## src/rtl/fetch_redirect_ctrl_pkg.sv

```systemverilog
// Shared types and constants for the fetch redirect controller.
// The package holds the redirect FSM encoding, the word and slot widths, and the slot-enable helper.
package fetch_redirect_ctrl_pkg;

    localparam int SINGLE_WORD = 32;
    localparam int INST_NUM    = 4;
    localparam logic [SINGLE_WORD-1:0] RESET_PC_DEFAULT = 32'hBFC0_0000;

    typedef enum logic {
        RUN      = 1'b0,
        DS_FETCH = 1'b1
    } frcState_e;

    // A delay-slot-only fetch enables just the slot addressed by PC; normal fetch enables it and everything after.
    function automatic logic [INST_NUM-1:0] originEnable(input frcState_e st, input logic [1:0] slot);
        logic [INST_NUM-1:0] base;
        base = '1;
        if (st == DS_FETCH) begin
            base    = '0;
            base[0] = 1'b1;
        end
        return base << slot;
    endfunction

endpackage

```

## src/rtl/frc_next_pc_mux.sv

```systemverilog
// Combinational priority select for the next fetch PC, next FSM state and pending delay-slot target.
// It also decodes the SCT kill strobe and the events that feed the performance counters.
module frc_next_pc_mux
    import fetch_redirect_ctrl_pkg::*;
(
    input  frcState_e              state,
    input  logic                   pcrValid,
    input  logic [SINGLE_WORD-1:0] pcr,
    input  logic [SINGLE_WORD-1:0] pendDest,
    input  logic                   flush,
    input  logic [SINGLE_WORD-1:0] flushDest,
    input  logic                   fifoFull,
    input  logic [SINGLE_WORD-1:0] btbNext,
    input  logic                   sctValid,
    input  logic                   isDiffRes,
    input  logic                   needDelaySlot,
    input  logic                   delaySlotIsGetted,
    input  logic                   correctTake,
    input  logic [SINGLE_WORD-1:0] validDest,
    input  logic [SINGLE_WORD-1:0] fifthVAddr,
    output logic [SINGLE_WORD-1:0] pcrNext,
    output frcState_e              stateNext,
    output logic [SINGLE_WORD-1:0] pendDestNext,
    output logic                   cancel,
    output logic                   bscEvent,
    output logic                   cmtEvent
);

    logic [SINGLE_WORD-1:0] bscTarget;

    assign bscTarget = correctTake ? validDest : fifthVAddr;

    always_comb begin
        pcrNext      = pcr;
        stateNext    = state;
        pendDestNext = pendDest;
        cancel       = 1'b0;
        bscEvent     = 1'b0;
        cmtEvent     = 1'b0;

        if (flush) begin
            pcrNext      = flushDest;
            stateNext    = RUN;
            pendDestNext = '0;
            cancel       = sctValid;
            cmtEvent     = 1'b1;
        end else if (sctValid && state == RUN && needDelaySlot) begin
            // Fetch the delay slot alone first; the real target waits in pendDest.
            pendDestNext = bscTarget;
            pcrNext      = fifthVAddr;
            stateNext    = DS_FETCH;
            cancel       = 1'b1;
        end else if (sctValid && state == RUN && isDiffRes) begin
            pcrNext  = bscTarget;
            cancel   = 1'b1;
            bscEvent = 1'b1;
        end else if (sctValid && state == DS_FETCH && delaySlotIsGetted) begin
            pcrNext      = pendDest;
            stateNext    = RUN;
            pendDestNext = '0;
        end else if (state == RUN && pcrValid && !fifoFull) begin
            // The first request after reset must fetch RESET_PC itself, so advance only once valid.
            pcrNext = btbNext;
        end
        // In DS_FETCH the delay-slot request is held until SCT reports it fetched.
    end

endmodule

```

## src/rtl/fetch_redirect_ctrl.sv

```systemverilog
// Fetch PC register and IF redirect sequencer: holds PCR, the redirect FSM, the pending
// delay-slot target and the redirect performance counters around the next-PC mux.
module fetch_redirect_ctrl
    import fetch_redirect_ctrl_pkg::*;
#(
    parameter logic [SINGLE_WORD-1:0] RESET_PC   = RESET_PC_DEFAULT,
    parameter int                     PERF_CNT_W = 32
) (
    input  logic                   clk,
    input  logic                   rst_n,
    input  logic                   CMT_flush_i,
    input  logic [SINGLE_WORD-1:0] CMT_flushDest_i,
    input  logic                   FIFO_full_i,
    input  logic [SINGLE_WORD-1:0] BTB_nextVAddr_i,
    input  logic                   SCT_valid_i,
    input  logic                   BSC_isDiffRes_w_i,
    input  logic                   BSC_needDelaySlot_w_i,
    input  logic                   BSC_DelaySlotIsGetted_w_i,
    input  logic                   BSC_correctTake_w_i,
    input  logic [SINGLE_WORD-1:0] BSC_validDest_w_i,
    input  logic [SINGLE_WORD-1:0] BSC_fifthVAddr_w_i,
    output logic [SINGLE_WORD-1:0] PCR_VAddr_o,
    output logic                   PCR_valid_o,
    output logic [INST_NUM-1:0]    PCR_originEnable_o,
    output logic                   PCR_needDelaySlot_o,
    output logic                   IF_cancelSCT_o,
    output logic [PERF_CNT_W-1:0]  PERF_bscRedirect_o,
    output logic [PERF_CNT_W-1:0]  PERF_cmtFlush_o
);

    logic [SINGLE_WORD-1:0] pcrReg, pcrNext;
    logic [SINGLE_WORD-1:0] pendDestReg, pendDestNext;
    frcState_e              stateReg, stateNext;
    logic                   validReg;
    logic [PERF_CNT_W-1:0]  bscCntReg, cmtCntReg;
    logic                   bscEvent, cmtEvent;

    frc_next_pc_mux u_mux (
        .state             (stateReg),
        .pcrValid          (validReg),
        .pcr               (pcrReg),
        .pendDest          (pendDestReg),
        .flush             (CMT_flush_i),
        .flushDest         (CMT_flushDest_i),
        .fifoFull          (FIFO_full_i),
        .btbNext           (BTB_nextVAddr_i),
        .sctValid          (SCT_valid_i),
        .isDiffRes         (BSC_isDiffRes_w_i),
        .needDelaySlot     (BSC_needDelaySlot_w_i),
        .delaySlotIsGetted (BSC_DelaySlotIsGetted_w_i),
        .correctTake       (BSC_correctTake_w_i),
        .validDest         (BSC_validDest_w_i),
        .fifthVAddr        (BSC_fifthVAddr_w_i),
        .pcrNext           (pcrNext),
        .stateNext         (stateNext),
        .pendDestNext      (pendDestNext),
        .cancel            (IF_cancelSCT_o),
        .bscEvent          (bscEvent),
        .cmtEvent          (cmtEvent)
    );

    always_ff @(posedge clk or negedge rst_n) begin
        if (!rst_n) begin
            pcrReg      <= RESET_PC;
            pendDestReg <= '0;
            stateReg    <= RUN;
            validReg    <= 1'b0;
        end else begin
            pcrReg      <= pcrNext;
            pendDestReg <= pendDestNext;
            stateReg    <= stateNext;
            validReg    <= 1'b1;
        end
    end

    // The mux only raises bscEvent when no flush is present, so a coincident pair counts once.
    always_ff @(posedge clk or negedge rst_n) begin
        if (!rst_n) begin
            bscCntReg <= '0;
            cmtCntReg <= '0;
        end else begin
            if (bscEvent) bscCntReg <= bscCntReg + PERF_CNT_W'(1);
            if (cmtEvent) cmtCntReg <= cmtCntReg + PERF_CNT_W'(1);
        end
    end

    assign PCR_VAddr_o         = pcrReg;
    assign PCR_valid_o         = validReg;
    assign PCR_originEnable_o  = originEnable(stateReg, pcrReg[3:2]);
    assign PCR_needDelaySlot_o = (stateReg == DS_FETCH);
    assign PERF_bscRedirect_o  = bscCntReg;
    assign PERF_cmtFlush_o     = cmtCntReg;

endmodule

```

## config.mk

```make
export PLATFORM = ihp-sg13g2
export DESIGN_NAME = fetch_redirect_ctrl
export DESIGN_NICKNAME = d
export VERILOG_FILES = /design/src/rtl/fetch_redirect_ctrl_pkg.sv /design/src/rtl/frc_next_pc_mux.sv /design/src/rtl/fetch_redirect_ctrl.sv
export SDC_FILE = /design/constraint.sdc
export NUM_CORES = 1
export LEC_CHECK = 0
export BUFFER_PORTS_ARGS = -buffer_cell sg13g2_buf_2
export CAP_MARGIN = 20
export CORE_AREA = 18 18 168 171
export CTS_CLUSTER_DIAMETER = 120
export CTS_CLUSTER_SIZE = 5
export DETAILED_ROUTE_END_ITERATION = 8
export DIE_AREA = 0 0 186 189
export PLACE_DENSITY = 0.89
export SLEW_MARGIN = 15
export SYNTH_ARGS = -nofsm -noshare
export SYNTH_HDL_FRONTEND = slang
export SYNTH_SLANG_ARGS = --single-unit
```

## constraint.sdc

```tcl
create_clock -name clk -period 4.2 [get_ports clk]
set_input_delay 1.26 -clock clk [delete_from_list [all_inputs] [get_ports clk]]
set_output_delay 1.26 -clock clk [all_outputs]
set_load 0.005 [all_outputs]
```

==> results.md, run 1 <==
- Leading area contributor after synthesis: dfrbpq_1
- Worst Path Required: about 2.9 ns
- Via density: 6.10
- Final wirelength: 30.6 mm
- Total clock buffers created by CTS: 49
- Critical Path Fanout Max: 4
- TritonCTS Sinks: 130
- DR WL/cell: between 20 and 30 um
- Top-Level Pins: 240
- Area delta synth->final: 29.4%
- Leakage: approximately 520 nW
- CP cell instances: buf_2 > inv_1 > nand2_1 > a21oi_1 > nor2b_1 > buf_2
- Detailed placement HPWL: 23.3 mm
- Vias after detailed routing: around 6500
- Power Total: 3.79 mW
- Max clock buf depth: 3
- First DRT Iteration DRCs: 425
- Synth warn: 1
- Worst Path Arrival: about 1.7 ns
- CP max stage delay: roughly 0.080 ns
- Drt pass-1 iters: 4
- Final hold vios: 0
- Top cells by area, synth: dfrbpq_1 51%, o21ai_1 7.0%, xnor2_1 5.6%, nand2b_1 4.5%, mux2_1 3.9%
- Height of the die: ~190 um
- Post_cts resized: 0
- Max-fanout violation count: 1
- Synth Cell Area: 12600 um2
- Clock latency on the worst-skew pair: approximately 0.36 ns
- First-pass GRT wire length: 46.3 mm
- #FFs+latches synth: 130
- NumNets Final: around 1200
- Core area: between 20000 and 25000 um2
- Sum Neg Setup Slack: 0 ns
- Top-area cell type share of the netlist area: 0.505
- Max Cap Viol: 0
- Share of layout cells above drive strength 1: 0.277
- Outcome: finished, violations left
- Antenna Violating Nets Remaining: 0
- GR Overflow Total: 0
- Crit path time final: 2.94 ns
- Count of cell types in the netlist: 29
- Peak supply drop: 10.9 mV
- DIE WIDTH: 186 um
- Syn avg cell area: 16.7 um2
- Layout Skew: 0.0150 ns
- Tap cells: 0
- Violated checks: fanout limit
- Largest net degree at the start of global routing: 17
- Worst Hold Class: register to register
- Post-route DRC: 0
- Worst slew pin tran: 0.426 ns
- Clock Tree Root: buf_8
- Crit-path slowest cell: buf_2
- Max Freq: 340 MHz
- Port Buf Inserts: 239
- Final instance area: 16300 um2
- Antenna Cells: 0
- Final GP Congestion: 0.581
- Setup crit end kind: output pin
- Max Slew Vio Count: 0
- Initial Utilization: 0.557
- Hold-fix buffers, CTS: 0
- Die area: 35200 um2
- FP Rows: 40
- Core Util, Final: 0.720
- Wire length on Metal4: ~1.2 mm
- Power density over the cells: 232 nW/um2
- Finish-stage setup viols: 0
- Final worst-path cycle share: 0.700
- Most Frequent Cell on Critical Path: buf_2
- Placed Area: 14800 um2
- Via count of the first global-routing pass: 6514
- Buf+Inv Stages, Crit Path: 3
- Clock slew at reported path FFs: ~0.02 ns
- H-tree depth: 5
- Cell family with the largest share of critical-path delay: buffers and inverters
- WL Metal2: 16.4 mm
- Metal3 routed WL: 13.0 mm
- Max_slew headroom: 0.830
- Critical path class: input port to output pin
- Fillcell total: 1004
- Register area share after synthesis: 0.505
- Setup Buffers After CTS: 0
- Unrepaired setup endpoints after global routing: false
- Startpoint types: input port
- Initial antenna violation count: 0
- Overall routing resource usage: 0.114
- Syn Inst Count: around 760
- TritonCTS clock tree: built
- Post-synth net total: approximately 890
worst reg2reg max path, delay by kind of cell, from the launching register on:
kind                   cells  stage delay [ns]
buffers and inverters      3             0.68
AO/OA/AOI/OAI              2             0.63
flip-flops                 1             0.22
multiplexers               2             0.38
Yosys cell counts:
cell type    n
dfrbpq_1   130
o21ai_1     97
inv_1       86
nand2b_1    62
nand2_1     52
xnor2_1     49
buf_1       39
a22oi_1     33
a221oi_1    32
mux2_1      27
nand3_1     21
nor2_1      21
nand4_1     16
xor2_1      15
a21oi_1     14
and2_1      13
and3_1       9
buf_2        9
buf_8        6
and4_1       5
nor3_2       5
a21o_1       3
nor2b_1      3
nor3_1       2
nor4_2       2
nand3b_1     1
or2_1        1
or4_1        1
tiehi        1
state kept, by name, summed over array words and instances, names as in the netlist:
register	count
PCR_valid_o	1
PERF_bscRedirect_o	32
PERF_cmtFlush_o	32
PCR_VAddr_o	32
PCR_needDelaySlot_o	1
pendDestReg	32
layer usage:
| metal | vias to the layer above | GRT usage | share of wire |
|---|---|---|---|
| Metal5 | - | 0 | 0.0010 |
| Metal4 | 2 | 0.00436 | 0.038 |
| Metal3 | 214 | 0.177 | 0.42 |
| Metal2 | 2987 | 0.287 | 0.54 |
| Metal1 | 3285 | - | - |
report_power, final:
group	internal, mW	switching (mW)
logic	0.174	0.165
clock network	1.13	0.456
registers	1.80	0.0614
cells by family after synthesis:
logic type             count (synthesis)  share of synthesized area
other                                  1                   0.000576
AO/OA/AOI/OAI                        179                      0.148
flip-flops                           130                      0.505
AND/OR/NAND/NOR                      214                      0.156
buffers and inverters                140                     0.0773
multiplexers                          27                     0.0389
XOR/XNOR                              64                     0.0737
layout by cell type, fill, tap and decap left out, types with 15 or more instances in the layout:
cell type	netlist	routed
buf_2	9	239
dfrbpq_1	130	130
o21ai_1	97	97
inv_1	86	88
buf_1	39	73
nand2b_1	62	62
nand2_1	52	52
xnor2_1	49	49
a22oi_1	33	33
buf_8	6	33
a221oi_1	32	32
mux2_1	27	27
nor2_1	21	21
nand3_1	21	21
nand4_1	16	16
buf_16	0	16
xor2_1	15	15
stage by stage:
| step | hold WS (ns) | cells | setup slack [ns] |
|---|---|---|---|
| after floorplan | 0.268 | 755 | 1.18 |
| after global placement | 0.269 | 1013 | 1.27 |
| after detailed placement | 0.281 | 1013 | 1.27 |
| after CTS | 0.290 | 1064 | 1.27 |
| after global routing | 0.299 | 1064 | 1.23 |
| final | 0.291 | 1064 | 1.26 |
worst paths after layout:
| path | end | depth (start not counted) | start | slack, ns |
|---|---|---|---|---|
| setup reg to reg | PCR_VAddr_o[11]$_DFFE_PN0P_ | 7 | PCR_needDelaySlot_o$_DFFE_PN0P_ | 2.17 |
| setup / recovery | IF_cancelSCT_o | 6 | BSC_needDelaySlot_w_i | 1.26 |
| max in group asynchronous | PCR_VAddr_o[3]$_DFFE_PN0P_ | 5 | rst_n | 2.13 |
| hold / removal | PERF_bscRedirect_o[25]$_DFFE_PN0P_ | 1 | PERF_bscRedirect_o[25]$_DFFE_PN0P_ | 0.29 |
| hold reg to reg | PERF_bscRedirect_o[25]$_DFFE_PN0P_ | 1 | PERF_bscRedirect_o[25]$_DFFE_PN0P_ | 0.29 |
| min in group asynchronous | PERF_cmtFlush_o[17]$_DFFE_PN0P_ | 1 | rst_n | 1.12 |
area by class of cell:
cell class / instances / area, um2 / share of cell area
repair buffers: 312 / 2700 / 0.165
multi-input cells: 484 / 5260 / 0.322
inverters: 86 / 468 / 0.0287
tie cells: 1 / 7.26 / 0.000445
clock inverters: 2 / 10.9 / 0.000667
flip-flops and latches: 130 / 6370 / 0.390
clock buffers: 49 / 1500 / 0.0922
(Power assumes the default switching activity.)
==> inputs of run 2 (changes only) <==
Settings changed: ABC_AREA set to 1, CORE_AREA 18 18 168 171 to 18 18 182 185, DIE_AREA 0 0 186 189 to 0 0 200 203, PLACE_DENSITY 0.89 to 0.79.
Clock period 4.2 ns to 2.7 ns, I/O delays scaled along.
==> run 2 against run 1 <==
The flow still finishes with violations (fanout limit). Routed wire length rose by 2.4%. Non-clock buffer count rose by 29. Worst setup slack got worse by 0.91 ns. Highest routed layer is now Metal4. Critical endpoint unchanged.
==> results.md, run 2 <==
- Outcome: finished, violations left
- Violated checks: fanout limit
- TritonCTS clock tree: built
- Share of layout cells above drive strength 1: 0.256 (-0.0210)
- Worst Path Arrival: 1.54 ns (-0.14 ns)
- DIE WIDTH: 200 um (+7.5%)
- Vias after detailed routing: 6783 (+4.5%)
- Crit-path slowest cell: buf_1
- Startpoint types: input port
- H-tree depth: 5 (unchanged)
- Setup Buffers After CTS: 0 (unchanged)
- Reg2reg end: PERF_cmtFlush_o[23]$_DFFE_PN0P_
- Final instance area: 16800 um2 (+2.9%)
- Final hold vios: 0 (unchanged)
- Most common cell after layout, fill and taps aside: buf_2
- Initial antenna violation count: 0 (unchanged)
- Placed Area: 15300 um2 (+3.2%)
- FP Rows: 43 (+7.5%)
- Fillcell total: 1431 (+43%)
- Initial Utilization: 0.476 (-0.0805)
- Clock Tree Root: buf_8
- Power Total: 6.02 mW (+59%)
- Core area: 26600 um2 (+17%)
- Drt pass-1 iters: 4 (unchanged)
- Setup crit end kind: output pin
- Worst Hold Class: register to register
- Clock power share: 0.412 (-0.007)
- Critical path class: input port to output pin
- Final wirelength: 31.3 mm (+2.4%)
- Via count of the first global-routing pass: 7082 (+8.7%)
- Sum Neg Setup Slack: 0 ns (unchanged)
- First DRT Iteration DRCs: 418 (-1.6%)
- Worst Path Required: 1.89 ns (-1.05 ns)
- Max Slew Vio Count: 0 (unchanged)
- Smallest hold slack: 0.277 ns (-0.0135 ns)
- Via density: 5.62 (-7.8%)
- Post_cts resized: 0 (unchanged)
- Post-route DRC: 0 (unchanged)
- Sw Pwr: 1.14 mW (+67%)
- Hold-fix buffers, CTS: 0 (unchanged)
- Final worst-path cycle share: 0.872
- Cell family with the largest share of critical-path delay: buffers and inverters
- CP cell instances: buf_2 > nand2_1 > nor2b_1 > buf_1 > inv_1 > o21ai_1 > buf_2
- Overall routing resource usage: 0.102 (-0.0128)
- Worst slew pin tran: 0.380 ns (-0.0468 ns)
- Max-fanout violation count: 1 (unchanged)
- #FFs+latches synth: 130 (unchanged)
- Antenna Cells: 0 (unchanged)
- Area delta synth->final: 32.5%
- Core Util, Final: 0.631 (-0.0897)
- TritonCTS Sinks: 130 (unchanged)
- First-pass GRT wire length: 47.3 mm (+2.2%)
- Post-synth top cells: 130 x dfrbpq_1, 125 x nand2_1, 120 x inv_1, 93 x o21ai_1, 60 x a21oi_1
- Total clock buffers created by CTS: 49 (unchanged)
- Clock latency on the worst-skew pair: 0.37 ns (about the same)
- Clock slew at reported path FFs: 0.02 ns (about the same)
- Max Freq: 425 MHz
- Main flop type after synthesis: dfrbpq_1
- Synth Cell Area: 12700 um2 (+0.50%)
- Tap cells: 0 (unchanged)
- Max Cap Viol: 0 (unchanged)
- Most used standard cell by instance count after synthesis: dfrbpq_1
- CP max stage delay: 0.16 ns (+0.08 ns)
- Top cells by area, synth: dfrbpq_1 50%, nand2_1 7.2%, o21ai_1 6.7%, inv_1 5.2%, a21oi_1 4.3%
- Synth warn: 1 (unchanged)
- Most Frequent Cell on Critical Path: buf_2
- Critical path origin: SCT_valid_i
- Final GP Congestion: 0.586 (+0.83%)
- Largest net degree at the start of global routing: 17 (unchanged)
- Syn avg cell area: 14.7 um2 (-12%)
- Die area: 40600 um2 (+15%)
- Max clock buf depth: 3 (unchanged)
- Height of the die: 203 um (+7.4%)
- Syn Inst Count: 860 (+14%)
- Crit path time final: 2.35 ns
- GR Overflow Total: 0 (unchanged)
- Count of cell types in the netlist: 29 (unchanged)
- Logic gate share of total power: 0.103 (+0.014)
- Peak supply drop: 8.33 mV (-24%)
- Post-synth net total: 997 (+12%)
- NumNets Final: 1343 (+12%)
- Buf+Inv Stages, Crit Path: 4 (+1)
- Top-Level Pins: 240 (unchanged)
- Critical Path Sink: IF_cancelSCT_o
- Sequential Power Share: 0.485 (-0.007)
- Top-area cell type share of the netlist area: 0.503 (-0.00255)
- Leakage: 720 nW (+37%)
- Leading area contributor after synthesis: dfrbpq_1
- P_int: 4.88 mW (+57%)
- Finish-stage setup viols: 0 (unchanged)
- Reg2Reg Depth: 11 (+4)
- R2R Setup Slk: 0.72 ns (-1.45 ns)
- Critical Path Fanout Max: 8 (+4)
- Port Buf Inserts: 239 (unchanged)
- Max_slew headroom: 0.849 (+0.0187)
- Stages on the worst setup path: 7 (+1)
- Reg-to-Reg Start: PERF_cmtFlush_o[0]$_DFFE_PN0P_
- Power density over the cells: 359 nW/um2 (+55%)
- DR WL/cell: 26.0 um (-9.7%)
- Most frequent cells in the layout: 246 x buf_2, 130 x dfrbpq_1, 125 x nand2_1
- Unrepaired setup endpoints after global routing: false
- Sw Share: 0.189 (+0.00910)
- Detailed placement HPWL: 24.8 mm (+6.2%)
- Antenna Violating Nets Remaining: 0 (unchanged)
- Layout Skew: 0.00721 ns (-0.00774 ns)
- Register area share after synthesis: 0.503 (-0.00255)
-- run 2: changes by cell type after synthesis, sizes merged, moves of 24 or more --
cell    before  now
nand2       52  127
a21oi       14   60
inv         86  122
nor2        21   57
nand2b      62   33
mux2        27    0
nand3       21   47
a221oi      32    8
-- run 2: how the worst min path moves through the flow --
stage	from	to	slack, ns	cells after the start
6_report	PERF_bscRedirect_o[31]$_DFFE_PN0P_	PERF_bscRedirect_o[31]$_DFFE_PN0P_	0.28	1
5_1_grt	PERF_cmtFlush_o[31]$_DFFE_PN0P_	PERF_cmtFlush_o[31]$_DFFE_PN0P_	0.29	1
4_1_cts	PERF_cmtFlush_o[31]$_DFFE_PN0P_	PERF_cmtFlush_o[31]$_DFFE_PN0P_	0.28	1
3_5_place_dp	PERF_bscRedirect_o[31]$_DFFE_PN0P_	PERF_bscRedirect_o[31]$_DFFE_PN0P_	0.27	1
3_3_place_gp	PERF_cmtFlush_o[31]$_DFFE_PN0P_	PERF_cmtFlush_o[31]$_DFFE_PN0P_	0.27	1
2_1_floorplan	PERF_cmtFlush_o[31]$_DFFE_PN0P_	PERF_cmtFlush_o[31]$_DFFE_PN0P_	0.27	1
-- run 2: area by class of cell --
| cell class | count | area [um2] | area share |
|---|---|---|---|
| clock buffer | 49 | 1500 | 0.0896 |
| clock inverter | 2 | 10.9 | 0.000649 |
| inverter | 122 | 671 | 0.0400 |
| multi-input combinational | 561 | 5250 | 0.313 |
| sequential | 130 | 6370 | 0.379 |
| tie | 1 | 7.26 | 0.000432 |
| timing repair buffer | 341 | 2970 | 0.177 |
-- run 2: layer usage --
metal   GRT usage  wire (um)
Metal2      0.254      17100
Metal3      0.159      13400
Metal4    0.00287        823
Metal5          0          0
-- run 2: cell families (layout without fill, tap and decap cells) --
| family | count (synthesis) | count (layout) | synth area share |
|---|---|---|---|
| AND/OR/NAND/NOR | 331 | 331 | 0.223 |
| AO/OA/AOI/OAI | 185 | 185 | 0.139 |
| buffers and inverters | 168 | 514 | 0.0825 |
| flip-flops | 130 | 130 | 0.503 |
| XOR/XNOR | 45 | 45 | 0.0516 |
| other | 1 | 1 | 0.000573 |
-- run 2: power groups by stage --
stage / clock network (mW) / registers [mW] / logic, mW
2_1_floorplan: 0 / 2.92 / 0.283
3_3_place_gp: 0 / 2.93 / 0.613
6_report: 2.48 / 2.92 / 0.621
3_5_place_dp: 0 / 2.94 / 0.620
5_1_grt: 2.59 / 2.94 / 0.694
4_1_cts: 2.50 / 2.92 / 0.626
-- run 2: metrics by stage --
step	std cells	setup slack [ns]
3_3_place_gp	1153	0.225
4_1_cts	1206	0.366
2_1_floorplan	860	0.400
3_5_place_dp	1155	0.144
5_1_grt	1206	0.212
6_report	1206	0.346
-- run 2: worst reg2reg max path: cells and delay by family (launching register included) --
| kind | cells | stage delay [ns] |
|---|---|---|
| AND/OR/NAND/NOR | 10 | 1.58 |
| AO/OA/AOI/OAI | 1 | 0.05 |
| flip-flops | 1 | 0.23 |
==> inputs of run 3 (changes only) <==
Settings changed: ABC_AREA 1 to not set.
==> run 3 against run 2 <==
Maximum frequency is 13% higher. Total power is 2.5% lower. Clock-buffer cell count stayed put. The flow still finishes with violations (fanout limit). Hold slack worse by 0.00091 ns. Via count is 7.9% lower. Clock power hardly changed. Sequential share of layout area is 0.83 points higher. Largest cell class unchanged. Combinational power is 15% lower. Die area stayed put. Routed wire length is 3.3% lower.
==> results.md, run 3 (synthesized netlist as in run 1, its figures left out) <==
- Top-Level Pins: 240 (unchanged)
- Setup crit end kind: output pin
- Die area: 40600 um2 (unchanged)
- CP cell instances: buf_2 > buf_1 > a21oi_1 > nor2b_1 > buf_2
- Sw Pwr: 1.04 mW (-8.7%)
- Crit path time final: 2.09 ns (-0.266 ns)
- Antenna Cells: 0 (unchanged)
- DIE WIDTH: 200 um (unchanged)
- Antenna Violating Nets Remaining: 0 (unchanged)
- NumNets Final: 1214 (-9.6%)
- Height of the die: 203 um (unchanged)
- Placed Area: 14900 um2 (-2.4%)
- CP max stage delay: 0.16 ns (about the same)
- Initial Utilization: 0.474 (-0.00239)
- Crit-path slowest cell: buf_1
- Logic gate share of total power: 0.090 (-0.013)
- Worst Path Arrival: 1.28 ns (-0.26 ns)
- Post_cts resized: 0 (unchanged)
- Multi-input gate area: 5260 um2 (+0.14%)
- Tap cells: 0 (unchanged)
- First-pass GRT wire length: 45.5 mm (-3.7%)
- Total clock buffers created by CTS: 49 (unchanged)
- Layout Skew: 0.00659 ns (-0.000619 ns)
- Max clock buf depth: 3 (unchanged)
- Final GP Congestion: 0.567 (-3.2%)
- Core area: 26600 um2 (unchanged)
- Most Frequent Cell on Critical Path: buf_2
- Share of layout cells above drive strength 1: 0.280 (+0.0242)
- Outcome: finished, violations left
- Min-delay src: PERF_bscRedirect_o[31]$_DFFE_PN0P_
- First DRT Iteration DRCs: 318 (-24%)
- Max Slew Vio Count: 0 (unchanged)
- Core Util, Final: 0.617 (-0.0136)
- Peak supply drop: 7.71 mV (-7.4%)
- Smallest hold slack: 0.276 ns (-0.000915 ns)
- Drt pass-1 iters: 4 (unchanged)
- Register area: 6370 um2 (unchanged)
- Worst slew pin tran: 0.339 ns (-0.0403 ns)
- Violated checks: fanout limit
- Critical path origin: CMT_flush_i
- TritonCTS clock tree: built
- Reg-to-Reg Start: PCR_needDelaySlot_o$_DFFE_PN0P_
- Via density: 5.80 (+3.1%)
- Vias after detailed routing: 6247 (-7.9%)
- FP Rows: 43 (unchanged)
- Leakage: 756 nW (+5.0%)
- P_int: 4.83 mW (-1.0%)
- Overall routing resource usage: 0.0977 (-0.00391)
- Startpoint types: input port
- Clock Tree Root: buf_8
- Final wirelength: 30.3 mm (-3.3%)
- Port Buf Inserts: 239 (unchanged)
- Worst Hold Class: register to register
- Clock slew at reported path FFs: 0.02 ns (about the same)
- Largest net degree at the start of global routing: 17 (unchanged)
- Clock latency on the worst-skew pair: 0.37 ns (about the same)
- GR Overflow Total: 0 (unchanged)
- Critical Path Fanout Max: 7 (-1)
- Final instance area: 16400 um2 (-2.2%)
- Setup Buffers After CTS: 0 (unchanged)
- Via count of the first global-routing pass: 6503 (-8.2%)
- Max-fanout violation count: 1 (unchanged)
- Placed insts: 1026 (-11%)
- DR WL/cell: 28.1 um (+8.3%)
- TritonCTS Sinks: 130 (unchanged)
- Clock power share: 0.417 (+0.005)
- Max Cap Viol: 0 (unchanged)
- Final worst-path cycle share: 0.773 (-0.0985)
- Sequential Power Share: 0.493 (+0.008)
- Metal3 routed WL: 13.5 mm (+0.48%)
- Detailed placement HPWL: 24.3 mm (-2.1%)
- Unrepaired setup endpoints after global routing: false
- Most frequent cells in the layout: 246 x buf_2, 130 x dfrbpq_1, 97 x o21ai_1
- H-tree depth: 5 (unchanged)
- Post-route insts no fill: 1077 (-11%)
- Area delta synth->final: 30.3%
- Initial antenna violation count: 0 (unchanged)
- Power density over the cells: 358 nW/um2 (-0.32%)
- Final hold vios: 0 (unchanged)
- Post-route DRC: 0 (unchanged)
- Critical path class: input port to output pin
- Worst Path Required: 1.89 ns (about the same)
- Sum Neg Setup Slack: 0 ns (unchanged)
- Max Freq: 479 MHz (+13%)
- Most common cell after layout, fill and taps aside: buf_2
- Wire length on Metal4: 654 um (-21%)
- Hold-fix buffers, CTS: 0 (unchanged)
- Finish-stage setup viols: 0 (unchanged)
- Fillcell total: 1381 (-3.5%)
- Max_slew headroom: 0.865 (+0.0161)
- WL Metal2: 16.2 mm (-5.4%)
- Sw Share: 0.177 (-0.0120)
==> run 3: cell types whose count changed in the layout (fill, tap and decap cells not counted), moves of 24 or more <==
cell	before	now
nand2_1	125	52
a21oi_1	60	14
nor2_1	57	21
inv_1	122	88
nand2b_1	33	62
mux2_1	0	27
nand3_1	47	21
a221oi_1	8	32
==> run 3: layout make-up <==
cell class              instances  share of cell area
flip-flops and latches        130               0.388
multi-input cells             484               0.320
repair buffers                325               0.171
clock buffers                  49              0.0916
inverters                      86              0.0285
clock inverters                 2            0.000663
tie cells                       1            0.000442
==> run 3: stage by stage <==
| step | setup WS, ns | total power [mW] |
|---|---|---|
| after floorplan | 0.584 | 3.14 |
| after global placement | 0.525 | 3.43 |
| after global routing | 0.556 | 6.07 |
| final | 0.612 | 5.87 |
| after CTS | 0.599 | 5.90 |
| after detailed placement | 0.444 | 3.44 |
==> run 3: critical path, delay by kind of cell <==
family                 cells  cell delay [ns]
AO/OA/AOI/OAI              1             0.06
buffers and inverters      3             0.34
AND/OR/NAND/NOR            1             0.06
==> run 3: metal layers <==
layer   GRT usage  vias to the layer above  part of all wire
Metal5          0                        -                 0
Metal4          0                        0             0.022
Metal3      0.156                      105              0.44
Metal2      0.243                     2827              0.53
Metal1          -                     3315                 -
==> run 3: path summary, 6_finish.rpt <==
check                      cells after the start                                 end  slack [ns]
min                                            1  PERF_bscRedirect_o[31]$_DFFE_PN0P_        0.28
max reg2reg                                    7  PERF_bscRedirect_o[20]$_DFFE_PN0P_        1.05
max in group asynchronous                      4          PCR_VAddr_o[8]$_DFFE_PN0P_        1.35
min reg2reg                                    1  PERF_bscRedirect_o[31]$_DFFE_PN0P_        0.28
max                                            5                      IF_cancelSCT_o        0.61
min in group asynchronous                      1     PERF_cmtFlush_o[18]$_DFFE_PN0P_        0.69
==> run 3: power by group through the flow <==
stage	combinational, mW	sequential, mW	clock [mW]
6_report	0.527	2.89	2.45
3_3_place_gp	0.520	2.91	0
3_5_place_dp	0.530	2.91	0
5_1_grt	0.583	2.91	2.58
4_1_cts	0.531	2.90	2.47
2_1_floorplan	0.246	2.89	0
